`config.mk`:
```
export PLATFORM = ihp-sg13g2
export DESIGN_NAME = axi2apb_xfer_ctrl
export DESIGN_NICKNAME = d
export VERILOG_FILES = /design/src/rtl/axi2apb_pkg.sv /design/src/rtl/axi2apb_timeout_cnt.sv /design/src/rtl/axi2apb_xfer_ctrl.sv
export SDC_FILE = /design/constraint.sdc
export NUM_CORES = 1
export LEC_CHECK = 0
export BUFFER_PORTS_ARGS = -buffer_cell sg13g2_buf_4
export CORE_AREA = 24 24 87 90
export DETAILED_ROUTE_END_ITERATION = 10
export DIE_AREA = 0 0 111 114
export PLACE_DENSITY = 0.55
export SKIP_CTS_REPAIR_TIMING = 1
export SLEW_MARGIN = 20
export SYNTH_ARGS = -nofsm -noshare
export SYNTH_HDL_FRONTEND = slang
export SYNTH_HIERARCHICAL = 1
export SYNTH_SLANG_ARGS = --single-unit
```
`constraint.sdc`:
```
create_clock -name clk -period 1.8 [get_ports clk]
set_input_delay 0.09 -clock clk [delete_from_list [all_inputs] [get_ports clk]]
set_output_delay 0.09 -clock clk [all_outputs]
set_load 0.01 [all_outputs]
```
`src/rtl/axi2apb_pkg.sv`:
```
// axi2apb shared types and constants.
// State encoding, timeout defaults and completion-flag layout.
package axi2apb_pkg;

  typedef enum logic [1:0] {
    ST_IDLE   = 2'd0,
    ST_SETUP  = 2'd1,
    ST_ACCESS = 2'd2,
    ST_FINISH = 2'd3
  } xfer_state_e;

  localparam int unsigned TO_BITS_DEF = 8;
  localparam int unsigned TO_CYC_DEF  = 255;

  localparam int unsigned FLG_SLVERR  = 0;
  localparam int unsigned FLG_TIMEOUT = 1;
  localparam int unsigned FLG_W       = 2;

  function automatic logic launch_ok(
    input logic valid,
    input logic rd,
    input logic rd_full,
    input logic wr_full
  );
    return valid & ~(rd ? rd_full : wr_full);
  endfunction

endpackage

```
`src/rtl/axi2apb_timeout_cnt.sv`:
```
// ACCESS-phase watchdog: saturating counter with clear/enable
// and a terminal-count flag at TO_CYC-1.
module axi2apb_timeout_cnt #(
  parameter int unsigned TO_BITS = 8,
  parameter int unsigned TO_CYC  = 255
) (
  input  logic clk,
  input  logic rst,
  input  logic clr_i,
  input  logic en_i,
  output logic tc_o
);

  localparam logic [TO_BITS-1:0] TC_VAL = TO_BITS'(TO_CYC - 1);

  logic [TO_BITS-1:0] cnt_q, cnt_d;

  always_comb begin
    cnt_d = cnt_q;
    if (clr_i) begin
      cnt_d = '0;
    end else if (en_i && (cnt_q != '1)) begin
      cnt_d = cnt_q + 1'b1;
    end
  end

  always_ff @(posedge clk or posedge rst) begin
    if (rst) begin
      cnt_q <= '0;
    end else begin
      cnt_q <= cnt_d;
    end
  end

  assign tc_o = (cnt_q == TC_VAL);

endmodule

```
`src/rtl/axi2apb_xfer_ctrl.sv`:
```
// APB transfer sequencer: pops a command, runs SETUP/ACCESS,
// and pulses a read or write completion with error qualifiers.
module axi2apb_xfer_ctrl
  import axi2apb_pkg::*;
#(
  parameter int unsigned TO_BITS = TO_BITS_DEF,
  parameter int unsigned TO_CYC  = TO_CYC_DEF,
  parameter bit          TO_EN   = 1'b1
) (
  input  logic clk,
  input  logic reset,
  input  logic cmd_valid,
  input  logic cmd_read,
  output logic cmd_ready,
  input  logic rsp_rd_full,
  input  logic rsp_wr_full,
  output logic psel,
  output logic penable,
  output logic pwrite,
  input  logic pready,
  input  logic pslverr,
  output logic finish_rd,
  output logic finish_wr,
  output logic slverr,
  output logic timeout,
  output logic busy
);

  xfer_state_e state_q, state_d;
  logic        pwrite_q, pwrite_d;
  logic        to_q, to_d;
  logic        psel_q, psel_d;
  logic        pen_q, pen_d;
  logic        cnt_clr, cnt_en, cnt_tc;
  logic        launch, fin;
  logic [FLG_W-1:0] flags;

  assign launch = launch_ok(cmd_valid, cmd_read, rsp_rd_full, rsp_wr_full);

  axi2apb_timeout_cnt #(
    .TO_BITS (TO_BITS),
    .TO_CYC  (TO_CYC)
  ) u_to_cnt (
    .clk   (clk),
    .rst   (reset),
    .clr_i (cnt_clr),
    .en_i  (cnt_en),
    .tc_o  (cnt_tc)
  );

  always_comb begin
    state_d  = state_q;
    pwrite_d = pwrite_q;
    to_d     = to_q;
    cnt_clr  = 1'b0;
    cnt_en   = 1'b0;
    unique case (state_q)
      ST_IDLE: begin
        if (launch) begin
          state_d  = ST_SETUP;
          pwrite_d = ~cmd_read;
          to_d     = 1'b0;
        end
      end
      ST_SETUP: begin
        state_d = ST_ACCESS;
        cnt_clr = 1'b1;
      end
      ST_ACCESS: begin
        if (pready) begin
          state_d = ST_FINISH;
          to_d    = 1'b0;
        end else if (TO_EN && cnt_tc) begin
          state_d = ST_FINISH;
          to_d    = 1'b1;
        end else begin
          cnt_en = 1'b1;
        end
      end
      ST_FINISH: begin
        // the queue presents the next command while the pop is acknowledged
        if (launch) begin
          state_d  = ST_SETUP;
          pwrite_d = ~cmd_read;
          to_d     = 1'b0;
        end else begin
          state_d = ST_IDLE;
        end
      end
      default: state_d = ST_IDLE;
    endcase
    psel_d = (state_d == ST_SETUP) || (state_d == ST_ACCESS);
    pen_d  = (state_d == ST_ACCESS);
  end

  always_ff @(posedge clk or posedge reset) begin
    if (reset) begin
      state_q  <= ST_IDLE;
      pwrite_q <= 1'b0;
      to_q     <= 1'b0;
      psel_q   <= 1'b0;
      pen_q    <= 1'b0;
    end else begin
      state_q  <= state_d;
      pwrite_q <= pwrite_d;
      to_q     <= to_d;
      psel_q   <= psel_d;
      pen_q    <= pen_d;
    end
  end

  assign fin = (state_q == ST_FINISH);

  always_comb begin
    flags              = '0;
    flags[FLG_SLVERR]  = fin & (pslverr | to_q);
    flags[FLG_TIMEOUT] = fin & to_q;
  end

  assign cmd_ready = fin;
  assign finish_rd = fin & ~pwrite_q;
  assign finish_wr = fin & pwrite_q;
  assign slverr    = flags[FLG_SLVERR];
  assign timeout   = flags[FLG_TIMEOUT];
  assign psel      = psel_q;
  assign penable   = pen_q;
  assign pwrite    = pwrite_q;
  assign busy      = (state_q != ST_IDLE);

endmodule

```
Yosys cells after proc, flatten, opt, wreduce, memory -nomap -nowiden
Index checks and enable logic that the tools add are counted.
Widths: inputs -> output; s select.
- input port bits: 8
- output and inout bits: 9
- word-level logic and storage cells: 50
- bits in registers: 14
- reductions and logical operators: 9
- muxes and demuxes: 16
- add/sub/neg operators: 1
- equality and inequality tests: 9
- bitwise logic cells: 9
- operator list (cell ; number):
    $mux 8 ; 2
    $mux 1 ; 9
    $add 8x1->8 const B ; 1
    $eq 8x8->1 const B ; 1
    $ne 8x8->1 const B ; 1
    $pmux 2 s4 ; 1
    $eq 2x2->1 const B ; 3
    $mux 2 ; 3
    $reduce_bool 2->1 ; 3
    $and 1x1->1 ; 5
    $eq 2x1->1 const B ; 2
    $ne 3x3->1 const B ; 1
    $not 1->1 ; 3
    $reduce_and 3->1 ; 1
    $logic_not 2->1 ; 1
    $ne 2x1->1 const B ; 1
    $pmux 1 s2 ; 1
    $reduce_and 2->1 ; 1
    $reduce_or 2->1 ; 1
    $logic_and 1x1->1 ; 1
    $logic_or 1x1->1 ; 1
    $or 1x1->1 ; 1

Logic depth before layout (Yosys ltp)
Gate-level depths: netlist of the first run.
- word-level depth: 7
- depth in mapped cells: 8
- mapped depth without buffers: 8

Cells and area by module
The synthesis of the first run kept the hierarchy.
- modules (own cells, without submodules) (module ; cells each ; seq. area each (um2) ; area an instance (um2) ; instances):
    axi2apb_timeout_cnt ; 45 ; 391.9 ; 745.7 ; 1
    axi2apb_xfer_ctrl ; 35 ; 293.9 ; 564.2 ; 1

Worst setup path before layout of the first run
OpenSTA, ideal clock, no wires.
- path kind: register -> register
- start: register u_to_cnt.cnt_q[4]
- end: register u_to_cnt.cnt_q[5]
- stages on the path, launching flop included: 9
- setup slack: 504 ps
- clock period less this slack: 1296 ps
- path buffers: 0
- library setup time: 122 ps
- data arrival time: 1174 ps
- required time: 1678 ps
- cell sequence: dfrbpq_1 > and4_1 > nand3_1 > nor2_1 > nor2_1 > and2_1 > nand4_1 > nor4_2 > mux2_1
- cells in the longest elaborated chain, start to end: 6
- elaborated cells on any way between the ends: 10
- classes of those cells: 1 x add/sub; 2 x eq/ne; 5 x mux; 2 x reduce/logical
- RTL lines (element ; RTL line ; source):
    from (decl) ; axi2apb_timeout_cnt.sv:16 ; logic [TO_BITS-1:0] cnt_q, cnt_d;
    from (signal assigned) ; axi2apb_timeout_cnt.sv:31 ; cnt_q <= cnt_d;
    $eq 8x8->1 ; axi2apb_timeout_cnt.sv:35 ; assign tc_o = (cnt_q == TC_VAL);
    net cnt_tc ; axi2apb_xfer_ctrl.sv:34 ; logic cnt_clr, cnt_en, cnt_tc;
    $mux 1 ; axi2apb_xfer_ctrl.sv:73 ; end else if (TO_EN && cnt_tc) begin
    $mux 1 ; axi2apb_xfer_ctrl.sv:70 ; if (pready) begin
    $mux 1 ; axi2apb_xfer_ctrl.sv:57 ; unique case (state_q)
    net cnt_en ; axi2apb_xfer_ctrl.sv:34 ;
    $logic_and 1x1->1 ; axi2apb_timeout_cnt.sv:22 ; end else if (en_i && (cnt_q != '1)) begin
    $reduce_bool 2->1 (no source line) ; - ;
The timed path passes the listed nets, and every way through them passes these cells. The select of a mux whose other input is x is not followed.
A chain may end at the register's enable or synchronous reset.

Worst setup path in the final report of the first run
Ends and elaborated chain as after synthesis.

==> reports/metrics.yaml, run 1 <==
critPathSlowestCell: "nand4_1"
cts_root_buf: "buf_2"
fmax_mhz: 675
r2r_slack_ns: 0.32
yosysMostFrequentCell: "dfrbpq_1"
viasPerCell: 5.78
worst_hold_path_type: "in2reg"
die_h_um: 114
htreeDepth: 1
setup_viol: 0
cts_sinks: 14
endpoint: "u_to_cnt/cnt_q[5]"
synth_cell_type_count: 22
die_x_um: 111
taps: 0
power.density_nw_per_um2: 601
n_antenna_cell: 0
place_inst: 97
port_buffers: 16
drt-total-wl_mm: 2.30
run_status: "completed"
ir_drop_uv: 4680
yosysSeqAreaShare: 0.524
synth_largest_area_cell: "dfrbpq_1"
cts_inserted_buffers: 3
cp.buffers_inverters: 0
arrival_ns: 1.55
setup_tns_ns: 0
drv_fanout: 0
synthesis.nets: 88
reg2reg_from: "u_to_cnt/cnt_q[4]"
power.leakage_nw: 146
pin_count: 17
critPathMaxFanout: 5
core_area_sq_um: 3800
maxSlewViolCount: 0
cpMostUsedCell: "nor2_1"
syn_avg_cell_area_sq_um: 16.4
grt_max_degree: 9
period_share: 0.823
critPathTopFamily: "simple AND/OR/NAND/NOR gates"
cp_num_cells: 8
grtUsageTotal: 0.0277
netlist_top_cells_count: "14 x dfrbpq_1, 9 x and2_1, 9 x inv_1"
firstDrtPassIters: 4
yosysWarnings: 4
crit_path_start: "u_to_cnt/cnt_q[4]"
critPathLaunchType: "flop"
clock_skew_ns: 0.000605
max_stage_delay_ns: 0.24
synthCells: 80
grt_pass1_vias: 616
post-route-cell-area_sq_um: 1580
dp_hpwl_mm: 1.87
period_minus_slack_ns: 1.48
max_slew_margin: 0.913
gp_congestion: 0.482
nets: 110
tightest_slew_ns: 0.218
yosysTopAreaCellShare: 0.524
place_area_sq_um: 1550
synth_ff_type: "dfrbpq_1"
hold_violations: 0
synth_area_sq_um: 1310
clock_path_buffers: 2
drtIter0Drc: 38
worstSkewPairLatency_ns: 0.17
ys_ff_latch: 14
nFillCells: 242
reg2reg_depth: 8
cts_tree: "done"
syn_to_final_growth_pct: 20.4
worstPathCellList: "and4_1 -> nand3_1 -> nor2_1 -> nor2_1 -> and2_1 -> nand4_1 -> nor4_2 -> mux2_1"
timing.rr.end: "u_to_cnt/cnt_q[5]"
cts.clk_slew.worst_paths_ns: 0.07
rsz0062_at_grt: "false"
crit_type: "reg2reg"
row_count: 16
max_cap_violations: 0
crit_path_end_kind: "flop"
grt-ovfl-total: 0
instances_no_fill: 100
antenna_found_initial: 0
finish.utilization: 0.415
wl_per_cell_um: 23.0
drc: 0
grt_pass1_wl_mm: 3.79
layout-drive-gt1-share: 0.220
cp.required_ns: 1.86
ant_nets: 0
vias: 578
initial_utilization: 0.344
hp-start: "cmd_read"
synth_top_cells_by_area: "dfrbpq_1 52%, and2_1 6.2%, a21oi_1 4.2%"
fp.dieArea_sq_um: 12700
-- power breakdown --
group | total (mW) | switching, mW | internal [mW]
Sequential | 0.580 | 0.0468 | 0.534
Clock | 0.0917 | 0.0580 | 0.0336
Combinational | 0.276 | 0.132 | 0.144
-- sequential cells by signal (all words and copies together) (netlist names) --
name	flops
state_q	2
pwrite	1
u_to_cnt/cnt_q	8
to_q	1
penable	1
psel	1
-- metal layers --
layer	vias up	global-route usage	part of all wire	wire length [um]
Metal1	321	-	-	-
Metal2	247	0.0767	0.60	1390
Metal3	10	0.0392	0.38	872
Metal4	0	0	0.017	40
Metal5	-	0	0	0
-- kinds of logic (layout without fill, tap and decap cells) --
| logic type | count (synthesis) | after routing | share of synthesized area |
|---|---|---|---|
| buffers and inverters | 9 | 29 | 0.0374 |
| AO/OA/AOI/OAI | 13 | 13 | 0.0969 |
| flip-flops | 14 | 14 | 0.524 |
| XOR/XNOR | 1 | 1 | 0.0111 |
| AND/OR/NAND/NOR | 41 | 41 | 0.303 |
| multiplexers | 2 | 2 | 0.0277 |
-- per-stage QoR --
step	worst slack, ns	power [mW]	hold WS [ns]
2_1_floorplan	0.504	0.736	0.169
3_3_place_gp	0.389	0.873	0.254
3_5_place_dp	0.346	0.873	0.254
4_1_cts	0.324	0.964	0.0611
5_1_grt	0.183	1.01	0.0615
6_report	0.318	0.948	0.0681
-- worst min path at each step --
stage                         to  cells past startpoint
after floorplan           pwrite                      1
after global placement    pwrite                      2
after detailed placement  pwrite                      2
after CTS                 pwrite                      2
after global routing      pwrite                      2
final                     pwrite                      2
-- final cells by class --
cell class,count,area (sq um),share of cell area
clock buffer,3,27.2,0.0173
inverter,9,49.0,0.0311
multi-input combinational,57,575,0.365
sequential,14,686,0.435
timing repair buffer,17,240,0.152
-- cells in the final DEF, fill, tap and decap left out --
cell / count
buf_4: 16
inv_1: 9
and3_1: 2
nor2_1: 5
nand2b_1: 4
nand2_1: 3
xnor2_1: 1
a21oi_1: 6
and4_1: 1
buf_1: 1
nand3_1: 3
buf_2: 3
and2_1: 9
a21o_1: 2
dfrbpq_1: 14
nor2b_1: 3
nand3b_1: 1
or2_2: 1
nor2b_2: 1
nand4_1: 3
o21ai_1: 4
nor3_1: 4
mux2_1: 2
nor4_2: 1
a22oi_1: 1
Note: power is estimated with default switching activity, not from simulation.
==> run 2, diff against run 1 <==
==> constraint.sdc (replaced) <==
create_clock -name clk -period 1.4 [get_ports clk]
set_input_delay 0.07 -clock clk [delete_from_list [all_inputs] [get_ports clk]]
set_output_delay 0.07 -clock clk [all_outputs]
set_load 0.01 [all_outputs]
==> reports/metrics.yaml, run 2 (synthesized netlist as in run 1, its figures left out) <==
core_area_sq_um: 3800  # unchanged
crit_path_end_kind: "flop"  # unchanged
worst_hold_path_type: "in2reg"  # unchanged
worstSkewPairLatency_ns: 0.17  # about the same
timing.rr.end: "u_to_cnt/cnt_q[5]"  # unchanged
post-route-cell-area_sq_um: 1610  # was 1580 sq um
critPathLaunchType: "flop"  # unchanged
fin_total_pwr_mw: 1.22  # was 0.948 mW
reg2reg_depth: 8  # unchanged
die_h_um: 114  # unchanged
tightest_slew_ns: 0.236  # was 0.218 ns
critPathMaxFanout: 5  # unchanged
critPathSlowestCell: "dfrbpq_2"  # was nand4_1
grt_max_degree: 9  # unchanged
worstPathCellList: "and4_1 -> nand3_1 -> nor2_1 -> nor2_2 -> and2_2 -> nand4_1 -> nor4_2 -> mux2_1"  # was and4_1 -> nand3_1 -> nor2_1 -> nor2_1 -> and2_1 -> nand4_1 -> nor4_2 -> mux2_1
gp_congestion: 0.482  # about the same
firstDrtPassIters: 3  # was 4
grt-ovfl-total: 0  # unchanged
hp-start: "cmd_read"  # unchanged
n_antenna_cell: 0  # unchanged
port_buffers: 16  # unchanged
vias: 569  # was 578
syn_to_final_growth_pct: 23.3  # was 20.4%
period_minus_slack_ns: 1.29  # was 1.48 ns
max_stage_delay_ns: 0.21  # was 0.24 ns
clock_path_buffers: 2  # unchanged
fmax_mhz: 777  # was 675 MHz
die_x_um: 111  # unchanged
cts.clk_slew.worst_paths_ns: 0.08  # was 0.07 ns
clock_skew_ns: 0.00762  # was 0.000605 ns
cp.required_ns: 1.47  # was 1.86 ns
most-common-layout-cells: "16 x buf_4, 9 x inv_1, 9 x dfrbpq_1"  # was 16 x buf_4, 14 x dfrbpq_1, 9 x and2_1, 9 x inv_1, 6 x a21oi_1
initial_utilization: 0.344  # unchanged
cts_tree: "done"  # unchanged
max_slew_margin: 0.906  # was 0.913
fp.dieArea_sq_um: 12700  # unchanged
largest_reg_flops: 8  # unchanged
nets: 113  # was 110
pin_count: 17  # unchanged
layout.cells.most_common: "buf_4"  # unchanged
run_status: "completed"  # unchanged
place_area_sq_um: 1560  # was 1550 sq um
layout-drive-gt1-share: 0.291  # was 0.220
drc: 0  # unchanged
crit_type: "reg2reg"  # unchanged
setup_viol: 0  # unchanged
antenna_found_initial: 0  # unchanged
row_count: 16  # unchanged
viasPerCell: 5.52  # was 5.78
cts_root_buf: "buf_2"  # unchanged
drtIter0Drc: 23  # was 38
ant_nets: 0  # unchanged
dp_hpwl_mm: 1.95  # was 1.87 mm
maxSlewViolCount: 0  # unchanged
crit_path_start: "u_to_cnt/cnt_q[4]"  # unchanged
regMostFlops: "u_to_cnt/cnt_q"  # unchanged
setup_tns_ns: 0  # unchanged
r2r_slack_ns: 0.11  # was 0.32 ns
reg2reg_from: "u_to_cnt/cnt_q[4]"  # unchanged
taps: 0  # unchanged
cts_sinks: 14  # unchanged
drv_fanout: 0  # unchanged
rsz0062_at_grt: "false"  # unchanged
grtUsageTotal: 0.0282  # was 0.0277
arrival_ns: 1.36  # was 1.55 ns
nFillCells: 237  # was 242
power.leakage_nw: 146  # about the same
wl_per_cell_um: 23.0  # about the same
max_cap_violations: 0  # unchanged
drt-total-wl_mm: 2.37  # was 2.30 mm
power.density_nw_per_um2: 757  # was 601 nW/um^2
hold_violations: 0  # unchanged
endpoint: "u_to_cnt/cnt_q[5]"  # unchanged
ir_drop_uv: 5780  # was 4680 uV
reg_top3: "u_to_cnt/cnt_q x8, state_q x2"  # unchanged
cts_inserted_buffers: 3  # unchanged
grt_pass1_wl_mm: 3.85  # was 3.79 mm
htreeDepth: 1  # unchanged
grt_pass1_vias: 648  # was 616
period_share: 0.919  # was 0.823
==> run 2: stage by stage <==
stage          utilization  instances  hold WS, ns  worst slack, ns
6_report             0.425        103       0.0568            0.114
5_1_grt              0.425        103       0.0462          0.00308
4_1_cts              0.418        102       0.0458           0.0524
3_5_place_dp         0.411         99        0.237           0.0718
3_3_place_gp         0.411         99        0.236           0.0948
2_1_floorplan            -         80        0.149            0.104
==> run 2: critical path, delay by kind of cell (launching register included) <==
| family | cells | cell delay (ns) |
|---|---|---|
| flops | 1 | 0.21 |
| mux | 1 | 0.19 |
| simple gates | 7 | 0.78 |
==> run 2: where the power goes <==
| part | internal, mW | switching (mW) |
|---|---|---|
| Combinational | 0.187 | 0.166 |
| Clock | 0.0431 | 0.0740 |
| Sequential | 0.689 | 0.0626 |
==> run 2: final cells by class <==
cell class                      instances  area, sq um  area share
Timing Repair Buffer                   20          261       0.162
Multi-Input combinational cell         57          582       0.361
Inverter                                9         49.0      0.0303
Clock buffer                            3         27.2      0.0169
Sequential cell                        14          695       0.430
==> run 2: worst min-delay path by stage <==
stage | to | slack [ns] | cells after the start
global route | pwrite | 0.05 | 2
detailed placement | pwrite | 0.24 | 2
finish | pwrite | 0.06 | 2
global placement | pwrite | 0.24 | 2
CTS | pwrite | 0.05 | 2
floorplan | pwrite | 0.15 | 1
==> run 2: routing by layer <==
layer   vias to the layer above  routed length, um  track usage
Metal3                        5                977       0.0446
Metal5                        -                  0            0
Metal1                      327                  -            -
Metal4                        0                 37            0
Metal2                      237               1350       0.0717
